`config.mk`:
```
export PLATFORM = ihp-sg13g2
export DESIGN_NAME = axicb_slv_rd_cpl_switch
export DESIGN_NICKNAME = d
export VERILOG_FILES = /design/src/rtl/axicb_slv_rd_cpl_switch.sv
export SDC_FILE = /design/constraint.sdc
export NUM_CORES = 1
export LEC_CHECK = 0
export ABC_AREA = 1
export BUFFER_PORTS_ARGS = -buffer_cell sg13g2_buf_2
export CAP_MARGIN = 20
export CORE_UTILIZATION = 49
export CTS_CLUSTER_DIAMETER = 40
export DETAILED_ROUTE_END_ITERATION = 6
export GPL_ROUTABILITY_DRIVEN = 0
export GPL_TIMING_DRIVEN = 0
export PLACE_DENSITY = 0.89
export SETUP_SLACK_MARGIN = 0.02
export SYNTH_ARGS = -nofsm -noshare
export SYNTH_HDL_FRONTEND = slang
export SYNTH_SLANG_ARGS = --single-unit
```
`constraint.sdc`:
```
create_clock -name aclk -period 2.6 [get_ports aclk]
set_input_delay 0 -clock aclk [delete_from_list [all_inputs] [get_ports aclk]]
set_output_delay 0 -clock aclk [all_outputs]
set_load 0.01 [all_outputs]
```
`src/rtl/axicb_slv_rd_cpl_switch.sv`:
```
// Read completion switch: muxes the granted slave's R channel to the master or
// generates a local DECERR burst for misrouted reads. Optional macro: AXICB_RCH_PIPE_EN.
module axicb_slv_rd_cpl_switch #(
  parameter int AXI_ID_W   = 8,
  parameter int AXI_DATA_W = 32,
  parameter int SLV_NB     = 4
) (
  input  logic                         aclk,
  input  logic                         srst,
  output logic                         c_en,
  input  logic [SLV_NB-1:0]            c_grant,
  input  logic                         c_mr,
  input  logic [7:0]                   c_len,
  input  logic [AXI_ID_W-1:0]          c_id,
  output logic                         c_end,
  input  logic [SLV_NB-1:0]            s_rvalid,
  output logic [SLV_NB-1:0]            s_rready,
  input  logic [AXI_ID_W*SLV_NB-1:0]   s_rid,
  input  logic [2*SLV_NB-1:0]          s_rresp,
  input  logic [AXI_DATA_W*SLV_NB-1:0] s_rdata,
  input  logic [SLV_NB-1:0]            s_rlast,
  output logic                         m_rvalid,
  input  logic                         m_rready,
  output logic [AXI_ID_W-1:0]          m_rid,
  output logic [1:0]                   m_rresp,
  output logic [AXI_DATA_W-1:0]        m_rdata,
  output logic                         m_rlast
);

  localparam int IDX_W = (SLV_NB > 1) ? $clog2(SLV_NB) : 1;
  localparam int PL_W  = AXI_ID_W + 2 + AXI_DATA_W + 1;

  typedef enum logic [1:0] {
    IDLE = 2'd0,
    PASS = 2'd1,
    MR   = 2'd2
  } state_t;

  state_t                 r_state;
  state_t                 w_state_nxt;
  state_t                 w_state_eff;
  logic [SLV_NB-1:0]      r_grant;
  logic [IDX_W-1:0]       r_idx;
  logic [7:0]             r_len;
  logic [7:0]             r_cnt;
  logic [AXI_ID_W-1:0]    r_id;

  logic [SLV_NB-1:0]      w_grant_lo;
  logic [IDX_W-1:0]       w_grant_idx;
  logic                   w_accept;
  logic                   w_beat;
  logic                   w_last_beat;
  logic                   w_src_valid;
  logic [AXI_ID_W-1:0]    w_src_id;
  logic [1:0]             w_src_resp;
  logic [AXI_DATA_W-1:0]  w_src_data;
  logic                   w_src_last;
  logic [SLV_NB-1:0]      w_slv_rdy;

  // Only the lowest set bit of a multi-hot grant is honoured.
  assign w_grant_lo = c_grant & (~c_grant + SLV_NB'(1));

  always_comb begin
    w_grant_idx = '0;
    for (int i = 0; i < SLV_NB; i++) begin
      w_grant_idx = w_grant_idx | ({IDX_W{w_grant_lo[i]}} & IDX_W'(i));
    end
  end

  // srst forces the datapath idle in the same cycle so an abort is immediate.
  assign w_state_eff = srst ? IDLE : r_state;

  always_comb begin
    w_src_valid = 1'b0;
    w_src_id    = '0;
    w_src_resp  = 2'b00;
    w_src_data  = '0;
    w_src_last  = 1'b0;
    w_slv_rdy   = '0;
    case (w_state_eff)
      PASS: begin
        w_src_valid = |(s_rvalid & r_grant);
        w_src_id    = s_rid[r_idx*AXI_ID_W +: AXI_ID_W];
        w_src_resp  = s_rresp[r_idx*2 +: 2];
        w_src_data  = s_rdata[r_idx*AXI_DATA_W +: AXI_DATA_W];
        w_src_last  = s_rlast[r_idx];
        w_slv_rdy   = r_grant & {SLV_NB{w_accept}};
      end
      MR: begin
        w_src_valid = 1'b1;
        w_src_id    = r_id;
        w_src_resp  = 2'b11;
        w_src_last  = (r_cnt == r_len);
      end
      default: begin
        w_src_valid = 1'b0;
      end
    endcase
  end

  assign w_beat      = w_src_valid & w_accept;
  assign w_last_beat = w_beat & w_src_last;
  assign c_end       = w_last_beat;
  assign c_en        = w_last_beat;
  assign s_rready    = w_slv_rdy;

  always_comb begin
    w_state_nxt = r_state;
    case (r_state)
      IDLE: begin
        if (|c_grant) begin
          w_state_nxt = c_mr ? MR : PASS;
        end else begin
          w_state_nxt = IDLE;
        end
      end
      PASS, MR: begin
        if (w_last_beat) begin
          w_state_nxt = IDLE;
        end else begin
          w_state_nxt = r_state;
        end
      end
      default: w_state_nxt = IDLE;
    endcase
  end

  always_ff @(posedge aclk) begin
    if (srst) begin
      r_state <= IDLE;
      r_grant <= '0;
      r_idx   <= '0;
      r_len   <= 8'd0;
      r_id    <= '0;
      r_cnt   <= 8'd0;
    end else begin
      r_state <= w_state_nxt;
      if (r_state == IDLE && |c_grant) begin
        r_grant <= w_grant_lo;
        r_idx   <= w_grant_idx;
        r_len   <= c_len;
        r_id    <= c_id;
        r_cnt   <= 8'd0;
      end else if (w_beat && r_cnt != 8'hFF) begin
        r_cnt <= r_cnt + 8'd1;
      end else begin
        r_cnt <= r_cnt;
      end
    end
  end

`ifdef AXICB_RCH_PIPE_EN
  logic [1:0]      r_bcnt;
  logic [PL_W-1:0] r_bd0;
  logic [PL_W-1:0] r_bd1;
  logic [PL_W-1:0] w_pl;
  logic            w_pop;

  // Two entries let the source keep streaming while the head waits on m_rready.
  assign w_pl     = {w_src_id, w_src_resp, w_src_data, w_src_last};
  assign w_accept = (r_bcnt != 2'd2);
  assign w_pop    = (r_bcnt != 2'd0) & m_rready;
  assign m_rvalid = (r_bcnt != 2'd0);
  assign {m_rid, m_rresp, m_rdata, m_rlast} = (r_bcnt != 2'd0) ? r_bd0 : {PL_W{1'b0}};

  always_ff @(posedge aclk) begin
    if (srst) begin
      r_bcnt <= 2'd0;
      r_bd0  <= '0;
      r_bd1  <= '0;
    end else begin
      case ({w_beat, w_pop})
        2'b10: begin
          if (r_bcnt == 2'd0) begin
            r_bd0 <= w_pl;
          end else begin
            r_bd1 <= w_pl;
          end
          r_bcnt <= r_bcnt + 2'd1;
        end
        2'b01: begin
          r_bd0  <= r_bd1;
          r_bcnt <= r_bcnt - 2'd1;
        end
        2'b11: begin
          if (r_bcnt == 2'd1) begin
            r_bd0 <= w_pl;
          end else begin
            r_bd0 <= r_bd1;
            r_bd1 <= w_pl;
          end
        end
        default: begin
          r_bcnt <= r_bcnt;
        end
      endcase
    end
  end
`else
  assign w_accept = m_rready;
  assign m_rvalid = w_src_valid;
  assign m_rid    = w_src_id;
  assign m_rresp  = w_src_resp;
  assign m_rdata  = w_src_data;
  assign m_rlast  = w_src_last;
`endif

endmodule
```
# == Word level (Yosys, flattened, before mapping) ==
# Index checks and enable logic that the tools add are counted.
# totals
output_inout_bits,50
wordCells,47
ff_bits,32
inputBits,200
# classes
add_sub_neg,2
shift,3
order_cmp,1
bitwise_logic,8
mux,13
n_eq_ne,7
n_reduce_logical,7
# ops
operator,count
$shiftx 128x8->32,1
$mux 32,1
$shiftx 32x6->8,1
$pmux 8 s2,1
$and 4x4->4,3
$add 8x1->8 const B,1
$eq 8x8->1,1
$mux 2,4
$ne 8x8->1 const B,1
$pmux 2 s2,2
$reduce_or 4->1,2
$shiftx 8x4->2,1
$add 4x1->4 const B,1
$eq 2x1->1 const B,2
$eq 2x2->1 const B,2
$mux 4,1
$not 4->4,1
$pmux 1 s2,2
$reduce_or 2->1,2
$lt 2x3->1 const B,1
$and 1x1->1,2
$bmux 1 s2,1
$logic_and 1x1->1,2
$logic_not 2->1,1
4 further kinds,4

# == Longest topological paths before layout ==
# logic_depth
depth_word,7
mapped_depth,11
mapped_depth_nobuf,9

# == Worst setup path after synthesis ==
# OpenSTA, ideal clock, no wires.
# synth_timing
kind,flip-flop to flip-flop
start,register r_cnt[0]
end,register r_cnt[0]
t_arrival_ps,933
required_time_ps,2481
synth_period_minus_slack_ps,1053
setup_slack_ps,1547
setup_time_ps,119
stages_incl_launch_ff,10
path_buffers,2
cell_sequence,dfrbpq_1 buf_8 nand3_1 nor2b_2 nand3_1 nor2_2 nor3_2 buf_8 xnor2_1 nor2_2
# synth_between
elab_chain_cells,2
elab_cells_between_ends,3
cone_classes,1 x add/sub; 1 x eq/ne; 1 x reduce/logical
# synth_rtl
item,line_no,rtl
start: declaration,45,logic [7:0] r_cnt;
start signal: assignment,145,r_cnt <= r_cnt + 8'd1;
start signal: assignment,147,r_cnt <= r_cnt;
branches (longest 2 deep; another with $add 8x1->8),--,
# Several ways; the timed one is not identified.
# A chain may end at the register's enable or synchronous reset.

# == Worst setup path in the final report ==
# layout_timing
start,register r_state[0]
end,register r_state[1]
# layout_between
elab_chain_cells,6
elab_cells_between_ends,13
cone_classes,5 x eq/ne; 4 x mux; 2 x bitwise; 2 x reduce/logical
# layout_rtl
item,line_no,rtl
start: declaration,39,state_t r_state;
start signal: assignment,137,r_state <= w_state_nxt;
$mux 2,71,assign w_state_eff = srst ? IDLE : r_state;
$eq 2x2->1 / $eq 2x1->1 (equally long branches),80,case (w_state_eff)
$pmux 1 s2,80,
$and 1x1->1,101,assign w_beat = w_src_valid & w_accept;
$and 1x1->1,102,assign w_last_beat = w_beat & w_src_last;
$ne 2x2->1 (no source line),--,
# Parallel ways exist; a longest one is shown, timed or not.

==> results.toml <==
[power_and_ir_drop]
netSwitchingPower_uw = 402
ir_drop_uv = 2280
pwr-share-clk = 0.174
power.total_mw = 1.47
comb_power_share = 0.327
p_int_mw = 1.06
powerDensity_nw_per_um2 = 160
pwr-share-seq = 0.499
switching_share = 0.274
p_leak_nw = 218

[synth]
synth_compound_area_frac = 0.295
synthMuxAreaShare = 0
syn_inst = 550
synth_comb_area_leader = "compound AO/OA/AOI/OAI gates"
synth_area_um2 = 5970
synth_xor_area_frac = 0.0292
synth.distinct_cells = 24
synthSimpleGateAreaFrac = 0.269
ys_warn_count = 1
synth_seq_cells = 32
avgSynthCellArea_um2 = 10.9
seq_area_frac_synth = 0.262

[final_layout]
area_delta_synth_final_pct = 53.7
final_area_um2 = 9180
fin_cells = 896
n_antenna_cell = 0
final_nets = 1098
final_layout_size_suffix_gt1_frac = 0.313
nFillCells = 551

[route]
vias_per_cell = 5.90
drtIter0Drc = 487
routed_wl_um = 24600
ant_nets = 0
wl_per_cell_um = 27.4
metal2_length_um = 11800
metal3WireLength_um = 10400
drcViolationCount = 0
route.vias.total = 5288
drt_first_pass_iters = 5
metal4_length_um = 2350

[clocking]
clk_pin_slew_worst_paths_ns = 0.04
h-tree-depth = 3
clock-root-buffer = "buf_4"
cts_buffers = 9
clk_latency_ns = 0.23
cts_tree = "built"
cts_max_path_buffers = 2
postCtsSetupBuffers = 0
clkSinkCount = 32

[place]
place_inst = 867
port_buffers = 248
dpl_cell_area_um2 = 8730
dp_hpwl_um = 20400

[floorplanning]
die_h_um = 145
taps = 0
core_um2 = 11600
fp.dieArea_um2 = 21100
num_rows = 28
initial_core_util = 0.514
die_w_um = 145
ios = 250

[critical_path]
required_ns = 2.71
cp-end-kind = "flip-flop"
r2r_slack_ns = 1.01
r2r-end = "r_state[1]"
critPathMaxFanout = 7
crit_type = "reg -> reg"
cp.arrival_ns = 1.71
start_kind = "flip-flop"
r2r-start = "r_state[0]"
reg2reg_depth = 10

[grt]
grt_pass1_vias = 4779
grt_max_degree = 9
track_usage = 0.153
antenna_found_initial = 0
grt-ovfl-total = 0
grt_pass1_wl_um = 36000

[min_path]
hold_class = "in -> reg"
hold_depth = 3
hold_end = "r_len[6]"
hp-start = "c_len[6]"

[sta]
drv_slew = 0
drv_fanout = 0
tightestPinTransition_ns = 0.215
finalSetupTns_ns = 0
period_needed_ns = 1.59
final.period_utilization = 0.613
skew_ns = 0.00750
fmax_mhz = 628
hold_violations = 0
rsz0062_at_grt = "false"
setup_viol = 0
slew_headroom = 0.914

[run_status]
outcome = "completed"

[flow_run]
max_cap_viol_count = 0
[area by class of cell]
type	instances	area (µm²)	share of cell area
Timing Repair Buffer	306	2850	0.311
Sequential cell	32	1570	0.171
Multi-Input combinational cell	385	3540	0.386
Clock buffer	9	131	0.0142
Buffer	43	368	0.0401
Tie cell	32	232	0.0253
Inverter	89	490	0.0533
[through the flow]
step / util / setup WS (ns) / hold WS (ns)
global placement: 0.726 / 1.43 / 0.121
global route: 0.789 / 0.861 / 0.00232
floorplan: - / 1.55 / 0.108
CTS: 0.789 / 1.01 / 0.00513
finish: 0.789 / 1.01 / 0.00563
detailed placement: 0.750 / 1.17 / 0.124
[cell families after synthesis]
group           count (synthesis)
buf+inv                       132
simple gates                  179
compound gates                194
xor+xnor                       12
other cells                     1
flops                          32
[critical path, cell delays in order (launching register included)]
cell and delay (ns):
dfrbpq_1 0.21, nor2b_1 0.14, nand2_1 0.07, buf_1 0.15, nor2_1 0.12, nor2_2 0.08
nor2_2 0.10, nand2_1 0.11, nand2_1 0.05, a21oi_1 0.06, dlygate4sd3_1 0.38
[routing by layer]
metal / vias to the layer above / track usage / share of wire
Metal1: 2474 / - / -
Metal2: 2387 / 0.400 / 0.48
Metal3: 413 / 0.226 / 0.42
Metal4: 14 / 0.00937 / 0.096
Metal5: - / 0 / 0.0025
[cell usage in the layout, fill, tap and decap left out, drive strengths merged, types with 9 or more instances in the layout]
cell / n
a21oi: 111
tiehi: 32
nand2: 31
dfrbpq: 32
dlygate4sd3: 20
o21ai: 83
buf: 338
xnor2: 9
nor2: 20
nand2b: 68
nand3: 49
inv: 89
[cell usage after synthesis (all sizes together)]
library cell / count / share of area
a21oi: 111 / 0.17
buf: 43 / 0.062
dfrbpq: 32 / 0.26
inv: 89 / 0.082
nand2: 31 / 0.039
nand2b: 68 / 0.11
nand3: 49 / 0.074
nand3b: 1 / 0.0021
nand4: 2 / 0.0036
nor2: 20 / 0.029
nor2b: 4 / 0.0067
nor3: 4 / 0.0097
o21ai: 83 / 0.13
tiehi: 1 / 0.0012
xnor2: 9 / 0.022
xor2: 3 / 0.0073
[what timing repair did]
action / CTS / global route
gates resized for setup: 0 / 0
endpoints found under the hold margin: 20 / 0
endpoints found under the setup margin: 0 / 0
hold buffers: 20 / 0
[worst max path at each step]
stage	start	to	slack (ns)
after floorplan	r_cnt[0]	r_cnt[0]	1.55
after global placement	r_state[0]	r_cnt[6]	1.43
after detailed placement	r_state[0]	r_cnt[6]	1.17
after CTS	r_state[0]	r_state[1]	1.01
after global routing	r_state[0]	r_state[1]	0.86
final	r_state[0]	r_state[1]	1.01
[sequential cells by signal, summed over array words and instances (netlist names)]
register	cells
r_cnt	8
r_grant	4
r_id	8
r_idx	2
r_len	8
r_state	2
[power by group through the flow]
| stage | Clock, mW | Sequential (mW) | Combinational [mW] |
|---|---|---|---|
| 2_1_floorplan | 0 | 0.733 | 0.231 |
| 3_3_place_gp | 0 | 0.736 | 0.400 |
| 3_5_place_dp | 0 | 0.738 | 0.442 |
| 4_1_cts | 0.247 | 0.731 | 0.464 |
| 5_1_grt | 0.279 | 0.734 | 0.522 |
| 6_report | 0.255 | 0.732 | 0.480 |
Power figures use the tool's default switching activity.
